$ cat src/rtl/hole_pocket_detector_if.sv
// Per-pixel drawing-request bundle between the bitmap drawers
// and the hole/ball pocket detector.
interface hole_pocket_detector_if;
   logic        startOfFrame;
   logic        drawingRequestBall;
   logic        drawingRequestHole;
   logic        enable;
   logic        pocketed;
   logic        busy;
   logic [10:0] lastOverlapCount;

   modport master (
      output startOfFrame,
      output drawingRequestBall,
      output drawingRequestHole,
      output enable,
      input  pocketed,
      input  busy,
      input  lastOverlapCount
   );

   modport slave (
      input  startOfFrame,
      input  drawingRequestBall,
      input  drawingRequestHole,
      input  enable,
      output pocketed,
      output busy,
      output lastOverlapCount
   );
endinterface

$ cat src/rtl/hole_pocket_detector.sv
// Counts ball/hole overlap pixels per frame and reports a
// debounced pocketed pulse, followed by a frame cooldown.
module hole_pocket_detector #(
   parameter int unsigned OVERLAP_THRESHOLD = 64,
   parameter int unsigned CONSEC_FRAMES     = 2,
   parameter int unsigned COOLDOWN_FRAMES   = 30
) (
   input  logic clk,
   input  logic reset,
   hole_pocket_detector_if.slave bus
);

   typedef enum logic [1:0] {
      SCAN,
      REPORT,
      COOLDOWN
   } state_t;

   state_t      state;
   logic [10:0] pix_cnt;
   logic [10:0] last_cnt;
   logic [3:0]  hit_cnt;
   logic [7:0]  cool_cnt;
   logic        pocketed_q;
   logic        busy_q;

   logic        sof;
   logic        overlap;
   logic        hit_frame;
   logic        pix_sat;
   logic [3:0]  hit_nxt;

   assign sof       = bus.startOfFrame;
   assign overlap   = bus.drawingRequestBall
                    & bus.drawingRequestHole;
   assign hit_frame = pix_cnt >= 11'(OVERLAP_THRESHOLD);
   assign pix_sat   = &pix_cnt;
   assign hit_nxt   = hit_cnt + 4'd1;

   always_ff @(posedge clk) begin
      if (reset) begin
         state      <= SCAN;
         pix_cnt    <= '0;
         last_cnt   <= '0;
         hit_cnt    <= '0;
         cool_cnt   <= '0;
         pocketed_q <= 1'b0;
         busy_q     <= 1'b0;
      end else begin
         pocketed_q <= 1'b0;

         // the startOfFrame pixel already belongs to the new frame
         if (sof) begin
            last_cnt <= pix_cnt;
            pix_cnt  <= {10'd0, overlap};
         end else if (overlap && !pix_sat) begin
            pix_cnt  <= pix_cnt + 11'd1;
         end

         unique case (state)
            SCAN: begin
               if (sof) begin
                  if (!bus.enable || !hit_frame) begin
                     hit_cnt <= '0;
                  end else if (hit_nxt == 4'(CONSEC_FRAMES)) begin
                     hit_cnt    <= '0;
                     state      <= REPORT;
                     pocketed_q <= 1'b1;
                  end else begin
                     hit_cnt <= hit_nxt;
                  end
               end
            end
            REPORT: begin
               state    <= COOLDOWN;
               busy_q   <= 1'b1;
               cool_cnt <= 8'(COOLDOWN_FRAMES);
            end
            COOLDOWN: begin
               if (sof) begin
                  cool_cnt <= cool_cnt - 8'd1;
                  if (cool_cnt == 8'd1) begin
                     state   <= SCAN;
                     busy_q  <= 1'b0;
                     hit_cnt <= '0;
                  end
               end
            end
            default: begin
               state <= SCAN;
            end
         endcase
      end
   end

   assign bus.pocketed         = pocketed_q;
   assign bus.busy             = busy_q;
   assign bus.lastOverlapCount = last_cnt;

endmodule

$ cat src/flat_wrapper.sv
// flat-port wrapper written by rule: the top's interface ports become plain ports
module hole_pocket_detector_flat 
#(
   parameter int unsigned OVERLAP_THRESHOLD = 64,
   parameter int unsigned CONSEC_FRAMES     = 2,
   parameter int unsigned COOLDOWN_FRAMES   = 30
)
  (clk, reset, bus_startOfFrame, bus_drawingRequestBall, bus_drawingRequestHole, bus_enable, bus_pocketed, bus_busy, bus_lastOverlapCount);
  hole_pocket_detector_if bus_i ();
  input  logic clk;
  input  logic reset;
  input wire logic [$bits(bus_i.startOfFrame)-1:0] bus_startOfFrame;
  input wire logic [$bits(bus_i.drawingRequestBall)-1:0] bus_drawingRequestBall;
  input wire logic [$bits(bus_i.drawingRequestHole)-1:0] bus_drawingRequestHole;
  input wire logic [$bits(bus_i.enable)-1:0] bus_enable;
  output wire logic [$bits(bus_i.pocketed)-1:0] bus_pocketed;
  output wire logic [$bits(bus_i.busy)-1:0] bus_busy;
  output wire logic [$bits(bus_i.lastOverlapCount)-1:0] bus_lastOverlapCount;
  assign bus_i.startOfFrame = bus_startOfFrame;
  assign bus_i.drawingRequestBall = bus_drawingRequestBall;
  assign bus_i.drawingRequestHole = bus_drawingRequestHole;
  assign bus_i.enable = bus_enable;
  assign bus_pocketed = bus_i.pocketed;
  assign bus_busy = bus_i.busy;
  assign bus_lastOverlapCount = bus_i.lastOverlapCount;
  hole_pocket_detector #(.OVERLAP_THRESHOLD(OVERLAP_THRESHOLD), .CONSEC_FRAMES(CONSEC_FRAMES), .COOLDOWN_FRAMES(COOLDOWN_FRAMES)) u_core (.clk(clk), .reset(reset), .bus(bus_i));
endmodule
$ cat config.mk
export PLATFORM = asap7
export DESIGN_NAME = hole_pocket_detector_flat
export DESIGN_NICKNAME = d
export VERILOG_FILES = /design/src/rtl/hole_pocket_detector_if.sv /design/src/rtl/hole_pocket_detector.sv /design/src/flat_wrapper.sv
export SDC_FILE = /design/constraint.sdc
export NUM_CORES = 1
export LEC_CHECK = 0
export BUFFER_PORTS_ARGS = -buffer_cell BUFx2_ASAP7_75t_R
export CAP_MARGIN = 10
export CELL_PAD_IN_SITES_DETAIL_PLACEMENT = 1
export CELL_PAD_IN_SITES_GLOBAL_PLACEMENT = 1
export CORE_UTILIZATION = 42
export CORNER = WC
export CTS_CLUSTER_SIZE = 20
export DETAILED_ROUTE_END_ITERATION = 12
export PLACE_DENSITY_LB_ADDON = 0.1
export SETUP_SLACK_MARGIN = 50.0
export SLEW_MARGIN = 5
export SYNTH_ARGS = -nofsm -noshare
export SYNTH_HDL_FRONTEND = slang
export SYNTH_SLANG_ARGS = --single-unit
$ cat constraint.sdc
# times in ps, capacitances in fF
create_clock -name clk -period 400 [get_ports clk]
set_clock_uncertainty 5 [all_clocks]
set_input_delay 80 -clock clk [delete_from_list [all_inputs] [get_ports clk]]
set_output_delay 80 -clock clk [all_outputs]
set_load 1 [all_outputs]
==> results of run 1 <==
-- state kept, by name, indices dropped and copies added (netlist names) --
signal                       flops
u_core.hit_cnt                   4
u_core.state                     2
u_core.pix_cnt                  11
u_core.bus.pocketed              1
u_core.bus.busy                  1
u_core.bus.lastOverlapCount     11
u_core.cool_cnt                  8
-- worst max-delay path, delay by kind of cell (launching register included) --
family	cells	cell delay [ps]
simple gates	5	284
flops	1	91
-- per-layer routing --
metal,track usage,up-vias
M1,-,792
M2,0.137,1029
M3,0.132,66
M4,0.0235,16
M5,0.0186,0
M6,0,0
M7,0,-
-- power by group --
| group | total [uW] | leakage [uW] | internal, uW | switching [uW] |
|---|---|---|---|---|
| logic | 11.4 | 0.304 | 4.89 | 6.17 |
| registers | 89.7 | 0.0978 | 89.2 | 0.402 |
| clock network | 43.0 | 0.00766 | 14.4 | 28.6 |
-- cells by family (layout without fill, tap and decap cells) --
group                  Yosys count  after routing  synth area share
XOR/XNOR                         5              5            0.0293
buffers and inverters           54             84             0.113
AO/OA/AOI/OAI                   44             44             0.185
flip-flops                      38             38             0.405
AND/OR/NAND/NOR                 78             78             0.267
-- area by class of cell --
cell class	count	area, um2
Clock buffer	6	0.481
Clock inverter	1	0.0729
Fill cell	446	31.2
Inverter	29	1.27
Multi-Input combinational cell	127	13.2
Sequential cell	38	11.1
Tap cell	58	1.69
Timing Repair Buffer	48	3.57
-- synthesized netlist by cell type, drive strengths merged (4+ instances only) --
library cell and number:
OR4 5, INV 29, AND5 4, XOR2 4, NAND2 22, AND2 12, DFFHQN 38, AOI21 8
BUF 25, OR3 13, AO21 6, OA211 17, AND4 4, OA21 5, AND3 9
-- metrics by stage --
| step | cell area, um2 | std cells | power (uW) |
|---|---|---|---|
| 3_5_place_dp | 29.9 | 289 | 105 |
| 3_3_place_gp | 29.9 | 289 | 105 |
| 5_1_grt | 31.4 | 307 | 148 |
| 4_1_cts | 31.0 | 303 | 145 |
| 6_report | 31.4 | 307 | 144 |
| 2_1_floorplan | 27.4 | 219 | 103 |
-- how the worst max path moves through the flow --
stage,slack (ps),end
finish,-2,u_core.pix_cnt[10]
global route,-16,u_core.pix_cnt[10]
CTS,-3,u_core.pix_cnt[10]
detailed placement,-8,u_core.pix_cnt[10]
global placement,-0.2,u_core.pix_cnt[10]
floorplan,-30,u_core.pix_cnt[10]
-- cell usage in the layout, fill, tap and decap left out, types with 2 or more instances in the layout --
cell,netlist,layout
BUFx2,25,50
DFFHQNx1,38,38
INVx1,29,29
NAND2x1,22,22
OA211x2,17,17
OR3x1,13,13
AND2x2,12,11
AND3x1,9,9
AOI21x1,8,8
AO21x1,6,6
OA21x2,5,5
OR4x1,5,5
AND4x1,4,4
AND5x1,4,4
XOR2x2,4,4
NOR2x1,3,3
OR5x1,3,3
OAI21x1,3,3
AOI211x1,2,2
NOR3x1,2,2
BUFx3,0,2
-- timing repair --
item,in CTS,in global routing
hold buffers,0,0
setup buffers,7,4
resized for setup,1,2
pin swaps,8,4
setup endpoints to repair,9,12
==> metrics.yaml, run 1 <==
critical_path:
  crit_chain: "OR4x1 -> OR3x1 -> OR4x1 -> OR5x1 -> NAND2x1"
  critPathLaunchType: "flop"
  rr_startpoint: "u_core.pix_cnt[4]"
  slowest_stage: "DFFHQNx1"
  worstPathRequired_ps: 452
  rr_worst_depth: 5
  crit_start: "u_core.pix_cnt[4]"
  arrival_ps: 454
  crit_top_cell: "OR4x1"
  cp-end-kind: "flop"
  rrSetupSlack_ps: -2
  worst-setup-path-type: "reg2reg"
  crit_fanout: 4
  cp_slowest_stage_delay_ps: 91
  worstReg2RegEnd: "u_core.pix_cnt[10]"
routing:
  drc_errors: 0
  drt_wl_total_um: 504
  m4WireLength_um: 31
  wl_m2_um: 205
  viasPerCell: 6.20
  wl_m3_um: 252
  firstDrtPassIters: 4
  vias: 1903
  highest_layer: "M5"
  avgRoutedWirePerCell_um: 1.64
  drtIter0Drc: 18
  ant_nets: 0
grt:
  grt_pass1_vias: 1897
  grt.total_usage: 0.0642
  grt_max_degree: 33
  grt.overflow.total: 0
  grt_pass1_wl_um: 835
run_status:
  status: "complete, but fails checks"
  violations: "negative setup slack"
clock_tree:
  clk_latency_ps: 79
  clkTransAtPathRegs_ps: 53
  cts_tree: "done"
  clockBufferDepth: 2
  cts_buffers: 5
  cts_max_level: 2
  cts.sinks: 38
  cts_root_buf: "BUFx2"
placed_design:
  place_congestion: 0.523
  io_buffers: 18
  dp_hpwl_um: 375
  dp_worst_setup_slack_ps: -7.50
synthesis:
  ys_ff_latch: 38
  syn_area_um2: 27.3
  postSynth.asyncResetShare: 0
  ys.warnings.count: 1
  synth_fp_nets: 225
  syn_area_per_cell_um2: 0.125
  netlist_instances: 219
  ys.flop_type: "DFFHQNx1"
  yosysTopAreaCell: "DFFHQNx1"
  synth_top_area_frac: 0.405
  ys_seq_area_frac: 0.405
  synth_cell_type_count: 25
  synth_area_leaders: "DFFHQNx1 (41%), OA211x2 (7.3%), NAND2x1 (7.0%), BUFx2 (6.7%), INVx1 (4.6%)"
die:
  io_pins: 19
  die_area_um2: 101
  coreArea_um2: 62.6
  fp.dieW_um: 10.1
  die_h_um: 10.1
  start_util: 0.437
  rows: 29
sta:
  max_freq_mhz: 2490
  worstMarginPinSlew_ps: 102
  maxSlewViolCount: 0
  fin_crit_ps: 402
  setup_ws_ps: -1.61
  hold_ws_ps: 35.2
  slew_headroom: 0.680
  rsz0062_at_grt: "true"
  hold_violations: 0
  final.period_utilization: 1.00
  fin_setup_tns_ps: -1.61
  setup_violations: 1
run:
  maxCapViolCount: 0
layout:
  drive_above_1_share: 0.382
  antenna_cells: 0
  post-route-util: 0.502
  area_growth_syn_to_layout_pct: 14.8
  layout.nets: 255
hold_path:
  hold_class: "in2reg"
  worstHoldStart: "reset"
  hold_depth: 2
  hold_end: "u_core.hit_cnt[3]"
pwr:
  power_density_nw_per_um2: 4590
  peakVddDrop_mv: 1.18
  p_leak_uw: 0.409
(Power assumes the default switching activity.)
==> inputs of run 2 (changes only) <==
--- a/config.mk
+++ b/config.mk
@@ -14,7 +14,9 @@
 export CTS_CLUSTER_SIZE = 20
 export DETAILED_ROUTE_END_ITERATION = 12
 export PLACE_DENSITY_LB_ADDON = 0.1
+export REMOVE_ABC_BUFFERS = 1
 export SETUP_SLACK_MARGIN = 50.0
+export SKIP_LAST_GASP = 1
 export SLEW_MARGIN = 5
 export SYNTH_ARGS = -nofsm -noshare
 export SYNTH_HDL_FRONTEND = slang
==> constraint.sdc (replaced) <==
# times in ps, capacitances in fF
create_clock -name clk -period 400 [get_ports clk]
set_clock_uncertainty 5 [all_clocks]
set_input_delay 80 -clock clk [delete_from_list [all_inputs] [get_ports clk]]
set_output_delay 80 -clock clk [all_outputs]
set_load 0.5 [all_outputs]
==> run 2 against run 1 <==
Net effect:
- the run still ends with negative setup slack unresolved
- final cell count rose by 2.0%
- core utilization rose by 0.93 points
- total power rose by 1.4%
- largest power group unchanged
==> metrics.yaml, run 2 (synthesis gave the netlist of run 1 again) <==
run_status:
  status: "complete, but fails checks"
  violations: "negative setup slack"
pwr:
  peakVddDrop_mv: 1.36  # +15%
  p_leak_uw: 0.420  # +2.7%
  power_density_nw_per_um2: 4570  # -0.44%
die:
  die_h_um: 10.1  # unchanged
  io_pins: 19  # unchanged
  rows: 29  # unchanged
  die_area_um2: 101  # unchanged
  fp.dieW_um: 10.1  # unchanged
  coreArea_um2: 62.6  # unchanged
  start_util: 0.437  # unchanged
grt:
  grt.overflow.total: 0  # unchanged
  grt_max_degree: 24  # -27%
  grt_pass1_vias: 1923  # +1.4%
  grt_pass1_wl_um: 825  # -1.2%
  grt.total_usage: 0.0630  # -0.00116
sta:
  maxSlewViolCount: 0  # unchanged
  fin_setup_tns_ps: -9.15  # -7.54 ps
  slew_headroom: 0.683  # +0.00217
  rsz0062_at_grt: "true"
  hold_violations: 0  # unchanged
  setup_ws_ps: -8.41  # -6.80 ps
  worstMarginPinSlew_ps: 102  # -0.693 ps
  fin_crit_ps: 408  # +6.80 ps
  final.period_utilization: 1.02  # +0.0170
  max_freq_mhz: 2450  # -1.7%
  setup_violations: 2  # +1
layout:
  layout.nets: 260  # +2.0%
  antenna_cells: 0  # unchanged
  post-route-util: 0.511  # +0.00932
  final_cell_mix: "BUFx2 (55), DFFHQNx1 (38), INVx1 (29), NAND2x1 (22), OA211x2 (17)"
  filler_cell_count: 466  # +4.5%
  finalNonFillerCells: 313  # +2.0%
  layout_commonest_cell: "BUFx2"
  area_growth_syn_to_layout_pct: 17.0
  drive_above_1_share: 0.404  # +0.0224
routing:
  drtIter0Drc: 21  # +3
  wl_m2_um: 190  # -7.3%
  avgRoutedWirePerCell_um: 1.58  # -3.7%
  drc_errors: 0  # unchanged
  drt_wl_total_um: 495  # -1.8%
  wl_m3_um: 263  # +4.4%
  firstDrtPassIters: 2  # -2
  viasPerCell: 6.19  # -0.11%
  ant_nets: 0  # unchanged
  m4WireLength_um: 25  # -19%
  vias: 1938  # +1.8%
clock_tree:
  cts.sinks: 38  # unchanged
  holdBufCountCts: 0  # unchanged
  clk_latency_ps: 84  # +4 ps
  cts_tree: "done"
  cts_root_buf: "BUFx2"
  cts_max_level: 2  # unchanged
  clockBufferDepth: 2  # unchanged
  cts_buffers: 5  # unchanged
  clkTransAtPathRegs_ps: 59  # +6 ps
critical_path:
  critPathLaunchType: "flop"
  worstPathRequired_ps: 458  # +6 ps
  cp-end-kind: "flop"
  arrival_ps: 466  # +13 ps
  worst-setup-path-type: "reg2reg"
  crit_fanout: 5  # +1
placed_design:
  io_buffers: 18  # unchanged
  dp_hpwl_um: 361  # -3.7%
  place_congestion: 0.555  # +6.2%
  dp_worst_setup_slack_ps: -20.7  # -13.2 ps
  place_inst: 290  # +0.35%
hold_path:
  hold_class: "in2reg"
run:
  maxCapViolCount: 0  # unchanged
-- run 2: timing repair --
action	CTS	global route
gates resized for setup	2	2
setup buffers	8	7
endpoints found under the setup margin	14	15
pin swaps	15	9
endpoints found under the hold margin	0	0
-- run 2: per-stage QoR --
stage,total power [uW],hold WS (ps),instance area (um2)
2_1_floorplan,99.3,66.3,25.5
3_3_place_gp,105,90.5,30.0
3_5_place_dp,105,91.3,30.0
4_1_cts,147,20.3,31.4
5_1_grt,150,16.2,32.0
6_report,146,23.6,32.0
-- run 2: power by group --
| part | internal (uW) | leakage, uW | switching (uW) |
|---|---|---|---|
| clock network | 13.2 | 0.00860 | 31.9 |
| registers | 89.3 | 0.0978 | 0.432 |
| logic | 4.90 | 0.314 | 5.96 |
-- run 2: final cells by class --
class / count / area [um2] / area share
repair buffers: 53 / 3.91 / 0.122
flip-flops and latches: 38 / 11.1 / 0.347
inverters: 29 / 1.27 / 0.0397
clock buffers: 5 / 0.365 / 0.0114
multi-input cells: 127 / 13.4 / 0.420
clock inverters: 3 / 0.248 / 0.00775
well taps: 58 / 1.69 / 0.0529
-- run 2: critical path, cell delays in order, from the launching register on --
cell	delay, ps
DFFHQNx1	92
OR4x1	68
OR3x1	62
OR4x1	70
OR5x1	74
NAND2x1	20
-- run 2: final timing paths --
check                      from                  to  slack, ps  cells after the start
max           u_core.pix_cnt[1]  u_core.pix_cnt[10]         -8                      5
min                       reset  u_core.cool_cnt[6]         24                      2
max reg2reg   u_core.pix_cnt[1]  u_core.pix_cnt[10]         -8                      5
min reg2reg  u_core.cool_cnt[4]  u_core.cool_cnt[4]         90                      2
-- run 2: metal layers --
layer | track usage | share of wire | vias to the layer above
M1 | - | - | 803
M2 | 0.125 | 0.38 | 1058
M3 | 0.137 | 0.53 | 60
M4 | 0.0215 | 0.051 | 17
M5 | 0.0207 | 0.030 | 0
M6 | 0 | 0 | 0
M7 | 0 | 0 | -
==> inputs of run 3 (changes only) <==
--- a/config.mk
+++ b/config.mk
@@ -9,7 +9,7 @@
 export CAP_MARGIN = 10
 export CELL_PAD_IN_SITES_DETAIL_PLACEMENT = 1
 export CELL_PAD_IN_SITES_GLOBAL_PLACEMENT = 1
-export CORE_UTILIZATION = 42
+export CORE_UTILIZATION = 50
 export CORNER = WC
 export CTS_CLUSTER_SIZE = 20
 export DETAILED_ROUTE_END_ITERATION = 12
==> constraint.sdc (replaced) <==
# times in ps, capacitances in fF
create_clock -name clk -period 490 [get_ports clk]
set_clock_uncertainty 5 [all_clocks]
set_input_delay 24.5 -clock clk [delete_from_list [all_inputs] [get_ports clk]]
set_output_delay 24.5 -clock clk [all_outputs]
set_load 0.5 [all_outputs]
==> run 3 against run 2 <==
Net effect:
- the run now ends clean
- sequential share of layout area increased by 2.3 points
- final area decreased by 6.3%
- sequential power decreased by 18%
- critical path depth unchanged
- register-to-register slack improved by 71 ps
- final cell count down 8.9%
- total power shrank 15%
- combinational power fell by 20%
- clock power decreased by 7.1%
- setup slack better by 71 ps
- largest cell class unchanged
==> metrics.yaml, run 3 (synthesis gave the netlist of run 1 again) <==
run_status:
  status: "finished, final reports clean"
clock_tree:
  cts_tree: "done"
  post_cts_resized: 0  # -2
  clockBufferDepth: 2  # unchanged
  cts_root_buf: "BUFx2"
  clkTransAtPathRegs_ps: 53  # -6 ps
  cts_max_level: 2  # unchanged
  cts.sinks: 38  # unchanged
  clk_latency_ps: 78  # -6 ps
  cts_buffers: 5  # unchanged
layout:
  drive_above_1_share: 0.333  # -0.0706
  area_growth_syn_to_layout_pct: 9.60
  layout.nets: 236  # -9.2%
  antenna_cells: 0  # unchanged
  layout_commonest_cell: "DFFHQNx1"
  final_cell_mix: "DFFHQNx1 (38), BUFx2 (35), INVx1 (29), NAND2x1 (22), OA211x2 (17)"
routing:
  firstDrtPassIters: 4  # +2
  avgRoutedWirePerCell_um: 1.59  # +0.51%
  ant_nets: 0  # unchanged
  viasPerCell: 6.25  # +0.93%
  drtIter0Drc: 32  # +52%
  drt_wl_total_um: 453  # -8.5%
  drc_errors: 0  # unchanged
  vias: 1781  # -8.1%
die:
  die_h_um: 9.39  # -6.7%
  io_pins: 19  # unchanged
  start_util: 0.511  # +0.0738
  rows: 27  # -6.9%
  die_area_um2: 88.2  # -13%
  fp.dieW_um: 9.39  # -6.7%
  coreArea_um2: 53.5  # -14%
grt:
  grt_pass1_vias: 1812  # -5.8%
  grt_max_degree: 20  # -17%
  grt_pass1_wl_um: 788  # -4.5%
  grt.overflow.total: 0  # unchanged
  grt.total_usage: 0.0686  # +0.00559
pwr:
  p_leak_uw: 0.377  # -10%
  power_density_nw_per_um2: 4140  # -9.4%
  peakVddDrop_mv: 0.961  # -29%
critical_path:
  arrival_ps: 479  # +13 ps
  worstPathRequired_ps: 542  # +84 ps
  rrSetupSlack_ps: 63  # +71 ps
  worst-setup-path-type: "reg2reg"
  cp-end-kind: "flop"
  crit_fanout: 3  # -2
  critPathLaunchType: "flop"
sta:
  final.period_utilization: 0.872  # -0.149
  setup_violations: 0  # -2
  fin_setup_tns_ps: 0  # +9.15 ps
  worstMarginPinSlew_ps: 111  # +9.40 ps
  hold_violations: 0  # unchanged
  max_freq_mhz: 2340  # -4.4%
  fin_crit_ps: 427  # +18.9 ps
  setup_ws_ps: 62.7  # +71.1 ps
  rsz0062_at_grt: "false"
  maxSlewViolCount: 0  # unchanged
  slew_headroom: 0.653  # -0.0294
placed_design:
  dp_hpwl_um: 341  # -5.5%
  dp_worst_setup_slack_ps: 41.6  # +62.2 ps
  io_buffers: 18  # unchanged
  place_congestion: 0.542  # -2.3%
hold_path:
  hold_class: "in2reg"
run:
  maxCapViolCount: 0  # unchanged
## run 3: cell count changes in the layout (fill, tap and decap cells not counted), sizes merged
| cell | before | now |
|---|---|---|
| BUF | 58 | 37 |
| INV | 32 | 29 |
## run 3: final timing paths
kind                       from                  end  cells after the start
max           u_core.pix_cnt[4]   u_core.pix_cnt[10]                      5
min                  bus_enable  u_core.bus.pocketed                      4
max reg2reg   u_core.pix_cnt[4]   u_core.pix_cnt[10]                      5
min reg2reg  u_core.cool_cnt[4]   u_core.cool_cnt[4]                      2
## run 3: routing by layer
layer,global-route usage,wire length (um),up-vias,part of all wire
M1,-,-,755,-
M2,0.146,185,952,0.41
M3,0.140,228,53,0.50
M4,0.0214,22,21,0.049
M5,0.0263,17,0,0.038
M6,0,0,0,0
M7,0,0,-,0
## run 3: final cells by class
type / instances / area (um2)
clock buffer: 8 / 0.758
fill: 414 / 23.6
inverter: 29 / 1.27
multi-input combinational: 127 / 13.2
sequential: 38 / 11.1
tap: 54 / 1.57
timing repair buffer: 29 / 2.11
## run 3: where the power goes
part	internal (uW)	switching (uW)	leakage [uW]
Clock	19.3	22.6	0.0118
Sequential	72.9	0.343	0.0978
Combinational	3.89	4.78	0.267
Total	96.0	27.8	0.377
## run 3: metrics by stage
stage,utilization,instances,area (um2),hold slack (ps),total power (uW)
after floorplan,-,194,25.5,10.8,81.1
after global placement,0.540,273,28.9,73.0,85.1
after detailed placement,0.540,273,28.9,73.3,85.2
after CTS,0.558,284,29.9,1.25,125
after global routing,0.560,285,30.0,3.50,128
final,0.560,285,30.0,8.29,124
## run 3: critical path: stages (launching register included)
cell and delay [ps]:
DFFHQNx1 94, OR4x1 73, OR3x1 59, OR4x1 72, OR5x1 79, NAND2x1 24
## run 3: timing repair
item,4_1_cts,5_1_grt
setup buffers,2,0
pin swaps,1,1
endpoints found under the setup margin,1,1
hold endpoints to repair,6,1
hold buffers,1,1
